### src/rtl/core_sub_norm_pipe_pkg.sv
// Shared ppu definitions: default datapath sizes and total-exponent saturation bounds.
package core_sub_norm_pipe_pkg;

   // Default fraction width; the mantissa datapath is 2*MANT_SIZE(+carry) wide.
   localparam int MANT_SIZE_DEF = 14;

   // Default signed total-exponent width.
   localparam int TE_SIZE_DEF = 9;

   // Most negative representable total exponent for a given width.
   function automatic int te_min_f(input int te_size);
      return -(32'sd1 <<< (te_size - 32'sd1));
   endfunction

   // Most positive representable total exponent for a given width.
   function automatic int te_max_f(input int te_size);
      return (32'sd1 <<< (te_size - 32'sd1)) - 32'sd1;
   endfunction

   // Saturation bounds for the default exponent width.
   localparam int TE_MIN = te_min_f(TE_SIZE_DEF);
   localparam int TE_MAX = te_max_f(TE_SIZE_DEF);

endpackage : core_sub_norm_pipe_pkg

### src/rtl/core_sub_norm_pipe_cls.sv
// Leading-bit counter: counts how many bits, starting at the MSB, equal val.
// An input made entirely of val-bits returns NUM_BITS.
module cls #(
   parameter int   NUM_BITS = 8,
   parameter logic val      = 1'b0,
   parameter int   CNT_W    = $clog2(NUM_BITS + 1)
) (
   input  logic [NUM_BITS-1:0] bits_i,
   output logic [CNT_W-1:0]    count_o
);

   logic run_s;

   // Walk from the MSB down, counting matches until the first differing bit.
   always_comb begin
      count_o = '0;
      run_s   = 1'b1;
      for (int i = NUM_BITS - 1; i >= 0; i--) begin
         if (run_s && (bits_i[i] == val)) begin
            count_o = count_o + CNT_W'(1);
         end else begin
            run_s = 1'b0;
         end
      end
   end

endmodule : cls

### src/rtl/core_sub_norm_pipe.sv
// Two-stage normaliser for a subtraction result: S1 captures the operands and
// the leading-zero count, S2 shifts the mantissa, adjusts and saturates the
// total exponent and raises the zero/underflow flags. Valid/ready on both sides.
module core_sub_norm_pipe
   import core_sub_norm_pipe_pkg::*;
#(
   parameter int MANT_SIZE = MANT_SIZE_DEF,
   parameter int TE_SIZE   = TE_SIZE_DEF
) (
   input  logic                     clk,
   input  logic                     rst,
   input  logic                     in_valid,
   output logic                     in_ready,
   input  logic [2*MANT_SIZE:0]     in_mant,
   input  logic [TE_SIZE-1:0]       in_te_diff,
   output logic                     out_valid,
   input  logic                     out_ready,
   output logic [2*MANT_SIZE+1:0]   out_mant,
   output logic [TE_SIZE-1:0]       out_te_diff,
   output logic                     out_zero,
   output logic                     out_underflow
);

   localparam int FW  = 2 * MANT_SIZE;          // fraction field below the carry bit
   localparam int IW  = FW + 1;                 // input mantissa incl. carry
   localparam int OW  = FW + 2;                 // output mantissa
   localparam int LZW = $clog2(FW + 1);         // leading-zero count width
   localparam int DW  = TE_SIZE + 1;            // exponent arithmetic width

   localparam logic signed [DW-1:0] TE_MIN_EXT = DW'(te_min_f(TE_SIZE));

   // Handshake
   logic              s1_adv_s;

   // Stage 1
   logic [LZW-1:0]     cls_cnt_s;
   logic [LZW-1:0]     lz_s;
   logic               s1_valid_q, s1_valid_d;
   logic [IW-1:0]      s1_mant_q,  s1_mant_d;
   logic [TE_SIZE-1:0] s1_te_q,    s1_te_d;
   logic [LZW-1:0]     s1_lz_q,    s1_lz_d;

   // Stage 2
   logic [OW-1:0]        shift_s;
   logic signed [DW-1:0] diff_s;
   logic                 s2_valid_q, s2_valid_d;
   logic [OW-1:0]        s2_mant_q,  s2_mant_d;
   logic [TE_SIZE-1:0]   s2_te_q,    s2_te_d;
   logic                 s2_zero_q,  s2_zero_d;
   logic                 s2_uf_q,    s2_uf_d;

   // S1 may advance whenever S2 is empty or draining; in_ready never looks at in_valid.
   assign s1_adv_s = !s2_valid_q || out_ready;
   assign in_ready = !s1_valid_q || s1_adv_s;

   cls #(
      .NUM_BITS (FW),
      .val      (1'b0),
      .CNT_W    (LZW)
   ) u_cls (
      .bits_i  (in_mant[FW-1:0]),
      .count_o (cls_cnt_s)
   );

   // An empty fraction field normalises with no shift at all.
   always_comb begin
      if (in_mant[FW-1:0] == {FW{1'b0}}) begin
         lz_s = '0;
      end else begin
         lz_s = cls_cnt_s;
      end
   end

   // S1 next state: load on an input transfer, bubble when ready without valid, else hold.
   always_comb begin
      s1_valid_d = s1_valid_q;
      s1_mant_d  = s1_mant_q;
      s1_te_d    = s1_te_q;
      s1_lz_d    = s1_lz_q;
      if (in_ready) begin
         s1_valid_d = in_valid;
         if (in_valid) begin
            s1_mant_d = in_mant;
            s1_te_d   = in_te_diff;
            s1_lz_d   = lz_s;
         end else begin
            s1_mant_d = s1_mant_q;
         end
      end else begin
         s1_valid_d = s1_valid_q;
      end
   end

   // S2 datapath: normalising shift and exponent adjustment at one extra bit.
   always_comb begin
      shift_s = {1'b0, s1_mant_q} << s1_lz_q;
      diff_s  = $signed({s1_te_q[TE_SIZE-1], s1_te_q})
              - $signed({{(DW - LZW){1'b0}}, s1_lz_q});
   end

   // S2 next state: capture results when advancing, otherwise hold them stable.
   always_comb begin
      s2_valid_d = s2_valid_q;
      s2_mant_d  = s2_mant_q;
      s2_te_d    = s2_te_q;
      s2_zero_d  = s2_zero_q;
      s2_uf_d    = s2_uf_q;
      if (s1_adv_s) begin
         s2_valid_d = s1_valid_q;
         if (s1_valid_q) begin
            if (s1_mant_q == {IW{1'b0}}) begin
               s2_mant_d = '0;
               s2_te_d   = s1_te_q;
               s2_zero_d = 1'b1;
               s2_uf_d   = 1'b0;
            end else begin
               s2_mant_d = shift_s;
               s2_zero_d = 1'b0;
               if (diff_s < TE_MIN_EXT) begin
                  s2_te_d = TE_MIN_EXT[TE_SIZE-1:0];
                  s2_uf_d = 1'b1;
               end else begin
                  s2_te_d = diff_s[TE_SIZE-1:0];
                  s2_uf_d = 1'b0;
               end
            end
         end else begin
            s2_mant_d = s2_mant_q;
         end
      end else begin
         s2_valid_d = s2_valid_q;
      end
   end

   // Pipeline registers; reset flushes both stages and clears the visible outputs.
   always_ff @(posedge clk or posedge rst) begin
      if (rst) begin
         s1_valid_q <= 1'b0;
         s1_mant_q  <= '0;
         s1_te_q    <= '0;
         s1_lz_q    <= '0;
         s2_valid_q <= 1'b0;
         s2_mant_q  <= '0;
         s2_te_q    <= '0;
         s2_zero_q  <= 1'b0;
         s2_uf_q    <= 1'b0;
      end else begin
         s1_valid_q <= s1_valid_d;
         s1_mant_q  <= s1_mant_d;
         s1_te_q    <= s1_te_d;
         s1_lz_q    <= s1_lz_d;
         s2_valid_q <= s2_valid_d;
         s2_mant_q  <= s2_mant_d;
         s2_te_q    <= s2_te_d;
         s2_zero_q  <= s2_zero_d;
         s2_uf_q    <= s2_uf_d;
      end
   end

   assign out_valid     = s2_valid_q;
   assign out_mant      = s2_mant_q;
   assign out_te_diff   = s2_te_q;
   assign out_zero      = s2_zero_q;
   assign out_underflow = s2_uf_q;

endmodule : core_sub_norm_pipe

### config.mk
export PLATFORM = asap7
export DESIGN_NAME = core_sub_norm_pipe
export DESIGN_NICKNAME = d
export VERILOG_FILES = /design/src/rtl/core_sub_norm_pipe_pkg.sv /design/src/rtl/core_sub_norm_pipe_cls.sv /design/src/rtl/core_sub_norm_pipe.sv
export SDC_FILE = /design/constraint.sdc
export NUM_CORES = 1
export LEC_CHECK = 0
export BUFFER_PORTS_ARGS = -buffer_cell BUFx2_ASAP7_75t_R
export CAP_MARGIN = 20
export CORE_ASPECT_RATIO = 1.5
export CORE_MARGIN = 1
export CORE_UTILIZATION = 35
export CORNER = TC
export CTS_BUF_LIST = BUFx4_ASAP7_75t_R
export DETAILED_ROUTE_END_ITERATION = 12
export GPL_TIMING_DRIVEN = 0
export HOLD_SLACK_MARGIN = 15.0
export PLACE_DENSITY_LB_ADDON = 0.1
export SKIP_CTS_REPAIR_TIMING = 1
export SYNTH_ARGS = -nofsm -noshare
export SYNTH_HDL_FRONTEND = slang
export SYNTH_SLANG_ARGS = --single-unit
### constraint.sdc
# times in ps, capacitances in fF
create_clock -name clk -period 470 [get_ports clk]
set_clock_uncertainty 10 [all_clocks]
set_input_delay 47 -clock clk [delete_from_list [all_inputs] [get_ports clk]]
set_output_delay 47 -clock clk [all_outputs]
set_load 2 [all_outputs]
### asap7_excerpts/config.mk
# Some lines of asap7/config.mk
# The design's config.mk overrides what is set with ?=.
export DONT_USE_CELLS          = *x1p*_ASAP7* *xp*_ASAP7*
export DONT_USE_CELLS          += SDF* ICG*
export IO_PLACER_H             ?= M4
export IO_PLACER_V             ?= M5
export MIN_ROUTING_LAYER       ?= M2
export MIN_CLK_ROUTING_LAYER   ?= M4
export MAX_ROUTING_LAYER       ?= M7
### asap7_excerpts/tech.lef
# Some lines of asap7/lef/asap7_tech_1x_201209.lef
LAYER M1
  TYPE ROUTING ;
  DIRECTION VERTICAL ;
  PITCH 0.036 ;
  WIDTH 0.018 ;
END M1
LAYER M2
  TYPE ROUTING ;
  DIRECTION HORIZONTAL ;
  WIDTH 0.018 ;
  PITCH 0.045 0.036 ;
END M2
LAYER M3
  TYPE ROUTING ;
  DIRECTION VERTICAL ;
  PITCH 0.036 ;
  WIDTH 0.018 ;
END M3
LAYER M4
  TYPE ROUTING ;
  DIRECTION HORIZONTAL ;
  PITCH 0.048 ;
  WIDTH 0.024 ;
END M4
LAYER M5
  TYPE ROUTING ;
  DIRECTION VERTICAL ;
  PITCH 0.048 ;
  WIDTH 0.024 ;
END M5
LAYER M6
  TYPE ROUTING ;
  DIRECTION HORIZONTAL ;
  PITCH 0.064 ;
  WIDTH 0.032 ;
END M6
LAYER M7
  TYPE ROUTING ;
  DIRECTION VERTICAL ;
  PITCH 0.064 ;
  WIDTH 0.032 ;
  TYPE ROUTING ;
  DIRECTION VERTICAL ;
END M7
# Some lines of asap7/lef/asap7sc7p5t_28_R_1x_220121a.lef
SITE asap7sc7p5t
  CLASS CORE ;
  SIZE 0.054 BY 0.270 ;
END asap7sc7p5t
### asap7_excerpts/setRC.tcl
# Some lines of asap7/setRC.tcl
# kohm/um and fF/um, for estimates until the routed wires are extracted.
set_layer_rc -layer M2 -resistance 4.62311E-02 -capacitance 1.84542E-01
set_layer_rc -layer M3 -resistance 3.63251E-02 -capacitance 1.53955E-01
set_layer_rc -layer M4 -resistance 2.03083E-02 -capacitance 1.89434E-01
set_layer_rc -layer M5 -resistance 1.93005E-02 -capacitance 1.71593E-01
set_layer_rc -layer M6 -resistance 1.18619E-02 -capacitance 1.76146E-01
set_layer_rc -layer M7 -resistance 1.25311E-02 -capacitance 1.47030E-01
set_wire_rc -signal -resistance 3.23151E-02 -capacitance 1.73323E-01
set_wire_rc -clock -resistance 5.13971E-02 -capacitance 1.44549E-01
### asap7_excerpts/cells.lib
/* An excerpt, not the whole library; the values are those that the flow read. Cells: for some kinds
   of gate, the type with the most total area after synthesis of run 1. Some cells of the worst
   setup path after layout of run 1 are included. Delay tables are given for some arcs of that path.
   Of an arc's conditions, only those that set its delay on the path are kept. All files have the
   units and conditions of the first. Other cells, attributes and tables are omitted. */
/* asap7/lib/NLDM/asap7sc7p5t_AO_RVT_TT_nldm_211120.lib.gz */
library (asap7sc7p5t_AO_RVT_TT_nldm_211120) {
  delay_model : table_lookup;
  capacitive_load_unit (1,ff);
  leakage_power_unit : "1pW";
  time_unit : "1ps";
  voltage_unit : "1V";
  nom_temperature : 25;
  nom_voltage : 0.7;
  operating_conditions (PVT_0P7V_25C) {
    process : 1;
    temperature : 25;
    voltage : 0.7;
  }
  cell (AO21x1_ASAP7_75t_R) {
    area : 0.08748;
    leakage_power () {
      value : 121.333;
    }
    pin (Y) {
      direction : output;
      function : "(A1 * A2) + (B)";
      max_capacitance : 46.08;
    }
    pin (A1) {
      direction : input;
      capacitance : 0.556025;
    }
    pin (A2) {
      direction : input;
      capacitance : 0.57002;
    }
    pin (B) {
      direction : input;
      capacitance : 0.570737;
    }
  }
}
/* asap7/lib/NLDM/asap7sc7p5t_INVBUF_RVT_TT_nldm_220122.lib.gz */
library (asap7sc7p5t_INVBUF_RVT_TT_nldm_211120) {
  lu_table_template (delay_template_7x7_x1) {
    variable_1 : input_net_transition;
    variable_2 : total_output_net_capacitance;
  }
  cell (BUFx2_ASAP7_75t_R) {
    area : 0.0729;
    pin (Y) {
      direction : output;
      function : "A";
      max_capacitance : 92.16;
      timing () {
        related_pin : "A";
        timing_sense : positive_unate;
        timing_type : combinational;
        cell_rise (delay_template_7x7_x1) {
          index_1 ("5, 10, 20, 40, 80, 160, 320");
          index_2 ("1.44, 2.88, 5.76, 11.52, 23.04, 46.08, 92.16");
          values ( \
            "17.1391, 20.4947, 26.5415, 38.1179, 60.9729, 106.576, 197.685", \
            "18.9382, 22.2233, 28.3809, 39.8884, 62.7182, 108.327, 199.436", \
            "22.2077, 25.515, 31.5351, 43.0399, 65.9169, 111.526, 202.637", \
            "27.6291, 31.04, 37.1229, 48.6769, 71.4952, 117.088, 208.215", \
            "34.9755, 38.488, 44.615, 56.2311, 79.1033, 124.755, 215.846", \
            "44.65, 48.4698, 54.6971, 66.3408, 89.2373, 135.164, 226.117", \
            "56.8816, 61.3067, 67.9985, 79.7046, 102.412, 148.057, 239.265" \
          );
        }
      }
    }
    pin (A) {
      direction : input;
      capacitance : 0.534279;
    }
  }
}
/* asap7/lib/NLDM/asap7sc7p5t_OA_RVT_TT_nldm_211120.lib.gz */
library (asap7sc7p5t_OA_RVT_TT_nldm_211120) {
  lu_table_template (delay_template_7x7_x1) {
    variable_1 : input_net_transition;
    variable_2 : total_output_net_capacitance;
  }
  cell (OA211x2_ASAP7_75t_R) {
    area : 0.11664;
    leakage_power () {
      value : 158.446;
    }
    pin (Y) {
      direction : output;
      function : "(A1 * B * C) + (A2 * B * C)";
      max_capacitance : 92.16;
    }
    pin (A1) {
      direction : input;
      capacitance : 0.488092;
    }
    pin (A2) {
      direction : input;
      capacitance : 0.516908;
    }
    pin (B) {
      direction : input;
      capacitance : 0.393812;
    }
    pin (C) {
      direction : input;
      capacitance : 0.404454;
    }
  }
  cell (OA21x2_ASAP7_75t_R) {
    area : 0.10206;
    pin (Y) {
      direction : output;
      function : "(A1 * B) + (A2 * B)";
      max_capacitance : 92.16;
      timing () {
        related_pin : "B";
        timing_sense : positive_unate;
        timing_type : combinational;
        when : "(A1 * !A2)";
        cell_rise (delay_template_7x7_x1) {
          index_1 ("5, 10, 20, 40, 80, 160, 320");
          index_2 ("1.44, 2.88, 5.76, 11.52, 23.04, 46.08, 92.16");
          values ( \
            "21.7928, 25.4705, 31.8497, 43.6419, 66.6094, 112.272, 203.448", \
            "22.9436, 26.6196, 33.0126, 44.8115, 67.7867, 113.45, 204.626", \
            "25.2324, 28.9025, 35.2839, 47.0827, 70.0692, 115.737, 206.917", \
            "29.2952, 33.0099, 39.4472, 51.2875, 74.2873, 119.955, 211.137", \
            "35.3927, 39.2085, 45.718, 57.6294, 80.7269, 126.425, 217.599", \
            "43.9124, 47.909, 54.5765, 66.5786, 89.7647, 135.739, 226.766", \
            "55.1543, 59.5648, 66.5564, 78.8002, 101.9, 147.681, 239.123" \
          );
        }
      }
    }
    pin (A1) {
      direction : input;
      capacitance : 0.554684;
    }
    pin (A2) {
      direction : input;
      capacitance : 0.584891;
    }
    pin (B) {
      direction : input;
      capacitance : 0.572654;
    }
  }
}
/* asap7/lib/NLDM/asap7sc7p5t_SEQ_RVT_TT_nldm_220123.lib */
library (asap7sc7p5t_SEQ_RVT_TT_nldm_220123) {
  cell (DFFASRHQNx1_ASAP7_75t_R) {
    area : 0.37908;
    leakage_power () {
      value : 288.555;
    }
    pin (QN) {
      direction : output;
      function : "IQN";
      max_capacitance : 46.08;
    }
    pin (CLK) {
      direction : input;
      capacitance : 0.462899;
    }
    pin (D) {
      direction : input;
      capacitance : 0.561679;
    }
    pin (RESETN) {
      direction : input;
      capacitance : 0.73979;
    }
    pin (SETN) {
      direction : input;
      capacitance : 1.07945;
    }
    ff (IQN,IQNN) {
      clear : "!SETN";
      clocked_on : "CLK";
      next_state : "!D";
      preset : "!RESETN";
    }
  }
}
# Word level (Yosys, flattened, before mapping)
# Index checks and enable logic that the tools add are counted.
# word_totals
word_cells,163
in_bits,42
register_bits,86
# op_classes
muxes,62
add_sub_neg,28
bitwise,27
n_reduce_logical,35
n_shift,1
magnitude_cmp,1
# ops
operator,n
$mux 5,28
$add 5x1->5 const B,27
$mux 1,31
$mux 30,1
$shl 29x5->30,1
$logic_not 29->1,1
$logic_not 28->1,1
$logic_and 1x1->1,27
$not 1->1,27
$mux 9,2
$lt 10x9->1 const B,1
$sub 9x6->10,1
$reduce_and 2->1,2
$logic_not 1->1,2
$logic_or 1x1->1,2

# Depth between registers and ports, before layout
# Gate-level depths: netlist of run 1.
# logic_depth
ltp_word,56
depth_mapped,13

# Modules after synthesis
# Synthesis of run 1 repeated with hierarchy kept, for this count alone.
# hier_totals
hier_cells,689
hier_area_um2,87.786
# modules_own_cells
mod,seq_area_each_um2,area_per_inst_um2,n_inst,cells_per_inst
core_sub_norm_pipe,32.601,81.794,1,625
cls,0.000,5.992,1,64

# Least setup slack after synthesis of run 1
# No wires, ideal clock.
# synth_timing
kind,flip-flop to flip-flop
from,register s1_lz_q[0]
to,register s2_te_q[4] (netlist: out_te_diff[4])
synth_period_minus_slack_ps,416.3
required_time_ps,441.2
arrival_ps,387.5
slack_ps,53.7
n_path_buf,1
stages_incl_launch_ff,14
path_cell_list,DFFASRHQNx1 -> INVx1 -> BUFx2 -> NAND2x1 -> FAx1 -> INVx1 -> FAx1 -> INVx1 -> FAx1 -> XNOR2x2 -> XNOR2x2 -> AND2x2 -> AO221x1 -> OA21x2
# synth_via
elab_chain_len,4
# synth_rtl
element,line_no,source
start: declaration,core_sub_norm_pipe.sv:41,"logic [LZW-1:0] s1_lz_q, s1_lz_d;"
start signal: assignment,core_sub_norm_pipe.sv:151,s1_lz_q <= s1_lz_d;
$sub 9x6->10 *,core_sub_norm_pipe.sv:98,"- $signed({{(DW - LZW){1'b0}}, s1_lz_q});"
$lt 10x9->1,core_sub_norm_pipe.sv:119,if (diff_s < TE_MIN_EXT) begin
$mux 9 *,core_sub_norm_pipe.sv:119,
$mux 9 *,core_sub_norm_pipe.sv:111,if (s1_mant_q == {IW{1'b0}}) begin
end signal: assignment,core_sub_norm_pipe.sv:154,s2_te_q <= s2_te_d;
end: declaration,core_sub_norm_pipe.sv:48,"logic [TE_SIZE-1:0] s2_te_q, s2_te_d;"
# Mark *: on every way between the ends. The rest lies on a longest branch, timed or not.
# A chain may end at the register's enable or synchronous reset.

# Final worst setup path of run 1
# Same ends and word-level chain as after synthesis.

# The excerpt's cells in the synthesized netlist of run 1
# synth_cell_usage
cell,n,area_um2
DFFASRHQNx1,86,32.601
OA211x2,61,7.115
OA21x2,60,6.124
AO21x1,68,5.949
BUFx2,48,3.499
types not in the excerpt (30),346,29.991
all cells,669,85.278

# Worst setup path after layout of run 1, arc by arc
# Loads are pin plus wire capacitance. Wire resistance can move a delay away from a plain table lookup.
# layout_path_start
kind,flip-flop to flip-flop
launch_clock_arrival_ps,67.4
# layout_path_arcs
cell,pins,edges,wire_delay_in_ps,input_transition_ps,load_cap_fF,arc_delay_ps,t_out_ps
DFFASRHQNx1,CLK -> QN,rise -> fall,0.0,26.9,2.25,70.2,137.6
INVx1,A -> Y,fall -> rise,0.3,34.4,2.35,23.6,161.4
BUFx2,A -> Y,rise -> rise,0.1,29.0,8.98,39.9,201.4
NAND2x1,A -> Y,rise -> fall,1.8,45.5,2.21,19.7,222.9
FAx1,CI -> CON,fall -> rise,0.2,23.1,0.67,23.6,246.7
INVx1,A -> Y,rise -> fall,0.0,40.0,1.55,18.3,265.0
FAx1,CI -> CON,fall -> rise,0.1,20.4,1.82,32.1,297.3
INVx1,A -> Y,rise -> fall,0.1,54.5,1.64,21.0,318.4
FAx1,CI -> CON,fall -> rise,0.1,23.9,1.09,27.3,345.8
XNOR2x2,B -> Y,rise -> fall,0.1,47.5,0.97,42.0,387.9
XNOR2x2,B -> Y,fall -> rise,0.1,10.6,0.65,28.1,416.1
AND2x2,B -> Y,rise -> rise,0.1,9.8,0.99,19.8,436.0
AO221x1,B1 -> Y,rise -> rise,0.2,10.5,0.91,25.6,461.8
OA21x2,B -> Y,rise -> rise,0.1,15.2,0.70,22.2,484.1
# layout_path_end
arrival_ps,484.1
required_time_ps,511.2
slack_ps,27.0

==> impl_metrics.sql, run 1 <==
INSERT INTO impl_metrics (metric_group, metric, value, unit) VALUES
('timing', 'finalHoldViolCount', '0', ''),
('placement', 'place_worst_setup_slack', '20.47', 'ps'),
('die', 'core_footprint', '239.8', 'um^2'),
('timing', 'final.setup.worst_slack', '27.00', 'ps'),
('synth', 'yosysUniqueCellTypes', '35', ''),
('timing', 'grt_setup_unrepaired', 'false', ''),
('die', 'io_pins', '85', ''),
('detailed_routing', 'routed_wl', '2334', 'um'),
('clocking', 'h_tree_lvl_count', '3', ''),
('min_path', 'hold_start', 'in_mant[2]', ''),
('global_routing', 'globalRouteTotalUtil', '9.010', '%'),
('clocking', 'tritoncts', 'built', ''),
('timing', 'worst_slew_pin_slew', '97.86', 'ps'),
('die', 'initial_utilization', '35.56', '%'),
('worst_setup_path', 'worst_path_max_delay_cell', 'DFFASRHQNx1_ASAP7_75t_R', ''),
('final_layout', 'multi_input_area', '44.88', 'um^2'),
('synth', 'yosys-top-cells-area', 'DFFASRHQNx1_ASAP7_75t_R 38%, OA211x2_ASAP7_75t_R 8.3%, OA21x2_ASAP7_75t_R 7.2%, AO21x1_ASAP7_75t_R 7.0%, OR3x1_ASAP7_75t_R 5.2%', ''),
('worst_setup_path', 'critical_path.top_delay_family', 'buffers and inverters', ''),
('worst_setup_path', 'timing.critical_path.cells', 'INVx1 -> BUFx2 -> NAND2x1 -> FAx1 -> INVx1 -> FAx1 -> INVx1 -> FAx1 -> XNOR2x2 -> XNOR2x2 -> AND2x2 -> AO221x1 -> OA21x2', ''),
('worst_setup_path', 'worst_ep_arrival_time', '484', 'ps'),
('detailed_routing', 'drtPass1Iterations', '4', ''),
('min_path', 'worstHoldPathType', 'in2reg', ''),
('final_layout', 'num_antenna_cells', '0', ''),
('timing', 'setup_tns_final', '0', 'ps'),
('die', 'site_rows', '70', ''),
('power', 'power_switching', '0.2728', 'mW'),
('run_status', 'status', 'complete, no violations', ''),
('synth', 'synth_seq_cells', '86', ''),
('worst_setup_path', 'timing.critical_path.to_type', 'flip-flop', ''),
('timing', 'timing.final.crit_share', '94.25', '%'),
('clocking', 'insertion_delay_of_the_later_clocked_pin_in_the_worst_skew_pair', '68', 'ps'),
('global_routing', 'grt_start_max_net_pins', '44', ''),
('clocking', 'path_clk_slew', '27', 'ps'),
('min_path', 'timing.hold.worst_endpoint', 's1_lz_q[1]', ''),
('detailed_routing', 'routedWlPerCell', '2.155', 'um'),
('synth', 'synth_top_cell_by_area', 'DFFASRHQNx1_ASAP7_75t_R', ''),
('synth', 'synth.avg_cell_area', '0.1275', 'um^2'),
('final_layout', 'post-route-util', '45.01', '%'),
('clocking', 'clkSinkCount', '86', ''),
('final_layout', 'layout.area.seq', '32.60', 'um^2'),
('synth', 'netlist.area_leader.share', '38.23', '%'),
('timing', 'max_slew_margin', '69.42', '%'),
('detailed_routing', 'drt-initial-drc-count', '201', ''),
('synth', 'leading_cell_type_by_number_of_instances_after_synthesis', 'INVx1_ASAP7_75t_R', ''),
('final_layout', 'area_growth', '26.59', '%'),
('placement', 'detail_placement_hpwl', '1958', 'um'),
('global_routing', 'global_route_wire_length_before_repair', '3481', 'um'),
('placement', 'place_congestion', '0.5869', ''),
('final_layout', 'final_layout_size_suffix_gt1_share', '41.57', '%'),
('final_layout', 'finish.net_count', '983', ''),
('worst_setup_path', 'rr_worst_depth', '13', ''),
('synth', 'synth_sequential_area_ratio', '38.23', '%'),
('power', 'worst_voltage_drop_across_the_vdd_grid', '1.624', 'mV'),
('timing', 'setup_viol_count_final', '0', ''),
('final_layout', 'nFillCells', '1340', ''),
('timing', 'finalCriticalPeriod', '443.0', 'ps'),
('timing', 'timing.fmax', '2.257', 'GHz'),
('die', 'die_height', '21.12', 'um'),
('detailed_routing', 'drt-vias-per-instance', '6.724', ''),
('timing', 'drv_slew', '0', ''),
('die', 'chipWidth', '14.75', 'um'),
('detailed_routing', 'routed-via-count', '7282', ''),
('clocking', 'cts-root-buf', 'BUFx4_ASAP7_75t_R', ''),
('worst_setup_path', 'timing.critical_path.required', '511', 'ps'),
('worst_setup_path', 'timing.rr.end', 'out_te_diff[4]', ''),
('synth', 'fraction_of_synthesis_flops_using_an_asynchronous_set_or_reset_pin', '100.0', '%'),
('global_routing', 'via_count_of_the_first_global_routing_pass', '6413', ''),
('worst_setup_path', 'cp-start-kind', 'flip-flop', ''),
('synth', 'yosysWarnings', '1', ''),
('power', 'sw_frac_of_total', '37.27', '%'),
('flow_run', 'max-cap-violations', '0', '');
-- worst register-to-register path: cells and delay by family, from the launching register on --
kind | cells | stage delay, ps
xor+xnor | 2 | 70
simple gates | 2 | 41
flops | 1 | 70
compound gates | 2 | 48
fa+ha+maj | 3 | 83
buf+inv | 4 | 103
-- routing by layer --
metal / GRT usage, % / up-vias / wire length [um]
M1: - / 2827 / -
M5: 2.434 / 0 / 61
M2: 17.68 / 4075 / 828
M4: 2.363 / 54 / 134
M3: 20.81 / 326 / 1310
M7: 0 / - / 0
M6: 0 / 0 / 0
-- flip-flops by register name, summed over array words and instances, names as in the netlist --
signal and cells:
out_valid 1, s1_te_q 9, s1_valid_q 1, s1_mant_q 29, s1_lz_q 5, out_te_diff 9
out_mant 30, out_underflow 1, out_zero 1
-- metrics by stage --
step                      instance area, um^2  power [mW]  cells  hold slack, ps
after floorplan                         89.00      0.5215    754           33.77
after global placement                  99.13      0.5993    977           47.71
after detailed placement                100.0      0.6033    979           41.86
after CTS                               101.5      0.7209    995          -36.06
after global routing                    108.0      0.7602   1083           15.01
final                                   108.0      0.7318   1083           20.87
-- layout make-up --
| class | count | share of cell area (%) |
|---|---|---|
| multi-input combinational | 439 | 41.57 |
| timing repair buffer | 173 | 12.37 |
| clock inverter | 6 | 0.4322 |
| tap | 140 | 3.782 |
| buffer | 49 | 3.377 |
| tie | 86 | 3.485 |
| clock buffer | 10 | 0.9454 |
| inverter | 94 | 3.836 |
| sequential | 86 | 30.20 |
-- power by group through the flow --
stage	registers [mW]	clock network (mW)	logic (mW)
finish	0.269	0.122	0.341
global route	0.271	0.131	0.358
CTS	0.270	0.123	0.328
detailed placement	0.276	0	0.328
global placement	0.276	0	0.323
floorplan	0.271	0	0.250
-- worst max path at each step --
stage,startpoint,end,depth (start not counted)
finish,s1_lz_q[0],out_te_diff[4],13
global route,s1_lz_q[0],out_te_diff[4],13
CTS,s1_lz_q[0],out_te_diff[4],13
detailed placement,s1_lz_q[0],out_te_diff[4],13
global placement,s1_lz_q[0],out_te_diff[4],13
floorplan,s1_lz_q[0],out_te_diff[4],13
-- kinds of logic after synthesis --
group                      after synthesis  synth area share (%)
AOI/OAI and AO/OA                      249                 31.83
and+or+nand+nor                        183                 19.39
buffers and inverters                  143                 9.096
DFF                                     86                 38.23
adders and majority gates                5                 1.026
xor gates and xnor gates                 2                0.3761
other                                    1               0.05129
-- cell usage in the layout (no fill, tap or decap), types with 8 or more instances in the layout --
| master | netlist | final |
|---|---|---|
| BUFx2_ASAP7_75t_R | 48 | 218 |
| TIEHIx1_ASAP7_75t_R | 1 | 86 |
| OA211x2_ASAP7_75t_R | 61 | 61 |
| AND4x1_ASAP7_75t_R | 12 | 12 |
| AO22x1_ASAP7_75t_R | 11 | 11 |
| AO221x1_ASAP7_75t_R | 11 | 11 |
| AOI21x1_ASAP7_75t_R | 9 | 9 |
| DFFASRHQNx1_ASAP7_75t_R | 86 | 86 |
| NOR2x1_ASAP7_75t_R | 11 | 11 |
| AND3x1_ASAP7_75t_R | 32 | 32 |
| BUFx4_ASAP7_75t_R | 0 | 10 |
| OR4x1_ASAP7_75t_R | 8 | 8 |
| AO32x1_ASAP7_75t_R | 11 | 11 |
| AND2x2_ASAP7_75t_R | 16 | 16 |
| OA21x2_ASAP7_75t_R | 60 | 60 |
| NAND2x1_ASAP7_75t_R | 42 | 42 |
| INVx1_ASAP7_75t_R | 94 | 93 |
| OR3x1_ASAP7_75t_R | 51 | 51 |
| AO21x1_ASAP7_75t_R | 68 | 68 |
Power figures use the tool's default switching activity.
==> inputs of run 2 (changes only) <==
--- a/config.mk
+++ b/config.mk
@@ -5,6 +5,7 @@
 export SDC_FILE = /design/constraint.sdc
 export NUM_CORES = 1
 export LEC_CHECK = 0
+export ABC_AREA = 1
 export BUFFER_PORTS_ARGS = -buffer_cell BUFx2_ASAP7_75t_R
 export CAP_MARGIN = 20
 export CORE_ASPECT_RATIO = 1.5
==> run 2 against run 1 <==
Compared with the run above:
- combinational power rose by 4%
- setup slack worse by 4.2 ps
- global-route usage down 0.72 points
- wire length shrank 5.0%
- die area up 4.2%
- cell count up 3.5%
- critical path type unchanged
- count of clock-buffer cells in the layout is 1 higher
==> impl_metrics.sql, run 2 <==
INSERT INTO impl_metrics (metric_group, metric, value, unit) VALUES
('timing', 'setup_tns_final', '0', 'ps'),
('worst_setup_path', 'rr_worst_depth', '12', ''),
('clocking', 'clkSinkCount', '86', ''),
('detailed_routing', 'drt-vias-per-instance', '6.196', ''),
('clocking', 'tritoncts', 'built', ''),
('worst_setup_path', 'worst_path_max_delay_cell', 'DFFASRHQNx1_ASAP7_75t_R', ''),
('detailed_routing', 'drcViolationCount', '0', ''),
('worst_setup_path', 'worst_ep_arrival_time', '488', 'ps'),
('synth', 'ys.flop_type', 'DFFASRHQNx1_ASAP7_75t_R', ''),
('final_layout', 'final_layout_size_suffix_gt1_share', '31.73', '%'),
('synth', 'netlist_instances', '706', ''),
('final_layout', 'finish.net_count', '1017', ''),
('synth', 'leading_cell_type_by_number_of_instances_after_synthesis', 'AO21x1_ASAP7_75t_R', ''),
('worst_setup_path', 'timing.critical_path.to_type', 'flip-flop', ''),
('final_layout', 'most-common-layout-cells', '199 x BUFx2_ASAP7_75t_R, 117 x AO21x1_ASAP7_75t_R, 103 x NOR2x1_ASAP7_75t_R', ''),
('timing', 'worst_slew_pin_slew', '119.3', 'ps'),
('global_routing', 'global_route_wire_length_before_repair', '3333', 'um'),
('clocking', 'h_tree_lvl_count', '3', ''),
('global_routing', 'grt_start_max_net_pins', '33', ''),
('detailed_routing', 'route.m3.wl', '1250', 'um'),
('synth', 'synth_top_cell_by_area', 'DFFASRHQNx1_ASAP7_75t_R', ''),
('detailed_routing', 'routed-via-count', '6946', ''),
('synth', 'synth_sequential_area_ratio', '36.48', '%'),
('clocking', 'path_clk_slew', '26', 'ps'),
('detailed_routing', 'drt-initial-drc-count', '85', ''),
('worst_setup_path', 'timing.critical_path.cells', 'INVx2 -> BUFx3 -> NAND2x1 -> FAx1 -> INVx1 -> FAx1 -> AO22x1 -> OA22x2 -> AND3x1 -> AOI21x1 -> INVx1 -> OA21x2', ''),
('final_layout', 'nFillCells', '1419', ''),
('synth', 'yosys-top-cells-area', 'DFFASRHQNx1_ASAP7_75t_R 36%, AO21x1_ASAP7_75t_R 11%, NOR2x1_ASAP7_75t_R 10%, NAND2x1_ASAP7_75t_R 4.8%, INVx1_ASAP7_75t_R 4.5%', ''),
('worst_setup_path', 'worstSetupPathDepth', '12', ''),
('final_layout', 'layout.area.seq', '32.60', 'um^2'),
('final_layout', 'num_antenna_cells', '0', ''),
('power', 'power_leakage', '73.33', 'nW'),
('worst_setup_path', 'critical_path_fanouts_max', '10', ''),
('die', 'initial_utilization', '35.32', '%'),
('synth', 'synth_seq_cells', '86', ''),
('placement', 'numPortBuffers', '84', ''),
('clocking', 'cts_buffer_depth', '2', ''),
('synth', 'yosysWarnings', '1', ''),
('timing', 'whs', '16.77', 'ps'),
('timing', 'drv_slew', '0', ''),
('worst_setup_path', 'cp-start-kind', 'flip-flop', ''),
('min_path', 'worstHoldPathType', 'in2async', ''),
('clocking', 'cts_made_buffers', '9', ''),
('timing', 'setup_viol_count_final', '0', ''),
('worst_setup_path', 'criticalPathCategory', 'reg2reg', ''),
('worst_setup_path', 'timing.critical_path.required', '511', 'ps'),
('synth', 'yosysUniqueCellTypes', '38', ''),
('detailed_routing', 'm2_length', '818', 'um'),
('final_layout', 'max_ffs_per_register', '30', ''),
('final_layout', 'layout.cells.most_common', 'BUFx2_ASAP7_75t_R', ''),
('global_routing', 'gr-total-overflow', '0', ''),
('power', 'power-per-cell-area', '6640', 'nW/um^2'),
('timing', 'timing.fmax', '2.236', 'GHz'),
('clocking', 'cts-root-buf', 'BUFx4_ASAP7_75t_R', ''),
('worst_setup_path', 'worst_path_largest_cell_delay', '77', 'ps'),
('worst_setup_path', 'worst-path-buf-inv', '4', ''),
('power', 'worst_voltage_drop_across_the_vdd_grid', '1.642', 'mV'),
('die', 'core_footprint', '253.0', 'um^2'),
('detailed_routing', 'routed_wl', '2218', 'um'),
('synth', 'synth.avg_cell_area', '0.1266', 'um^2'),
('run_status', 'status', 'complete, no violations', ''),
('die', 'die_height', '21.57', 'um'),
('timing', 'max_slew_margin', '62.71', '%'),
('timing', 'grt_setup_unrepaired', 'false', ''),
('clocking', 'insertion_delay_of_the_later_clocked_pin_in_the_worst_skew_pair', '67', 'ps'),
('die', 'floorplan.die_area', '324.5', 'um^2'),
('die', 'chipWidth', '15.05', 'um'),
('die', 'io_pins', '85', ''),
('final_layout', 'area_growth', '24.95', '%'),
('detailed_routing', 'route.m4.wl', '103', 'um'),
('global_routing', 'globalRouteTotalUtil', '8.288', '%'),
('die', 'site_rows', '72', ''),
('placement', 'place_congestion', '0.5558', ''),
('detailed_routing', 'drtPass1Iterations', '4', ''),
('worst_setup_path', 'critical_path.top_delay_family', 'compound AO/OA/AOI/OAI gates', ''),
('final_layout', 'multi_input_area', '49.09', 'um^2'),
('timing', 'finalHoldViolCount', '0', ''),
('timing', 'finalCriticalPeriod', '447.2', 'ps'),
('detailed_routing', 'antenna_left', '0', ''),
('synth', 'synth_area', '89.36', 'um^2'),
('placement', 'detail_placement_hpwl', '1811', 'um'),
('synth', 'synth.top_cells.by_count', '117 x AO21x1_ASAP7_75t_R, 103 x NOR2x1_ASAP7_75t_R, 92 x INVx1_ASAP7_75t_R', ''),
('global_routing', 'via_count_of_the_first_global_routing_pass', '6171', ''),
('synth', 'netlist.area_leader.share', '36.48', '%'),
('detailed_routing', 'routedWlPerCell', '1.979', 'um'),
('flow_run', 'max-cap-violations', '0', ''),
('timing', 'timing.final.crit_share', '95.15', '%'),
('synth', 'fraction_of_synthesis_flops_using_an_asynchronous_set_or_reset_pin', '100.0', '%');
## run 2: cell types whose count changed in the layout (fill, tap and decap cells not counted), moves of 9 or more
cell | previous run | this run
NOR2x1_ASAP7_75t_R | 11 | 103
AO32x1_ASAP7_75t_R | 11 | 2
OR3x1_ASAP7_75t_R | 51 | 6
AND2x2_ASAP7_75t_R | 16 | 38
BUFx2_ASAP7_75t_R | 218 | 199
OA211x2_ASAP7_75t_R | 61 | 6
AOI21x1_ASAP7_75t_R | 9 | 22
AO221x1_ASAP7_75t_R | 11 | 0
AND3x1_ASAP7_75t_R | 32 | 12
OA21x2_ASAP7_75t_R | 60 | 14
AO21x1_ASAP7_75t_R | 68 | 117
OAI21x1_ASAP7_75t_R | 6 | 24
## run 2: where the power goes
part	total (mW)	switching (mW)	internal, mW
clock network	0.120	0.0750	0.0455
registers	0.264	0.0315	0.233
logic	0.356	0.189	0.167
total	0.741	0.296	0.445
## run 2: worst paths after layout
check,slack [ps],to,startpoint
hold reg to reg,48,out_te_diff[5],out_te_diff[5]
setup reg to reg,23,out_underflow,s1_lz_q[0]
hold / removal,17,s1_mant_q[27],rst
min in group clk,20,s1_valid_q,in_valid
max in group asynchronous,316,out_mant[15],rst
setup / recovery,23,out_underflow,s1_lz_q[0]
## run 2: layer usage
| metal | share of wire, % | vias to the layer above | GRT usage (%) |
|---|---|---|---|
| M1 | - | 2777 | - |
| M2 | 37 | 3898 | 16.76 |
| M7 | 0 | - | 0 |
| M3 | 56 | 220 | 19.27 |
| M6 | 0 | 0 | 0 |
| M5 | 2.1 | 0 | 1.889 |
| M4 | 4.6 | 51 | 1.958 |
## run 2: kinds of logic after synthesis
logic type | count (synthesis) | share of synthesized area (%)
buffers and inverters | 134 | 8.533
and+or+nand+nor | 250 | 26.87
adders and majority gates | 3 | 0.6853
DFF | 86 | 36.48
AOI/OAI and AO/OA | 228 | 26.66
xor gates and xnor gates | 4 | 0.7179
other | 1 | 0.04895
## run 2: tightest hold or removal path, stage by stage
cell               delay (ps)
BUFx2_ASAP7_75t_R          15
BUFx2_ASAP7_75t_R          17
BUFx2_ASAP7_75t_R          19
INVx3_ASAP7_75t_R          33
## run 2: cell type report
class	count	share of cell area, %
Multi-Input combinational cell	485	43.97
Inverter	95	3.787
Tie cell	86	3.369
Buffer	39	3.069
Clock buffer	11	1.005
Tap cell	144	3.761
Sequential cell	86	29.20
Timing Repair Buffer	170	11.54
Clock inverter	5	0.3003
## run 2: stage by stage
step / util [%] / instance area [um^2] / total power, mW / instances / setup WS [ps]
3_3_place_gp: 40.87 / 103.4 / 0.6154 / 1019 / 25.37
3_5_place_dp: 41.14 / 104.1 / 0.6172 / 1021 / 24.46
4_1_cts: 41.71 / 105.5 / 0.7364 / 1037 / 18.80
2_1_floorplan: - / 93.08 / 0.5362 / 791 / 54.92
6_report: 44.13 / 111.7 / 0.7414 / 1121 / 22.79
5_1_grt: 44.13 / 111.7 / 0.7741 / 1121 / 3.973
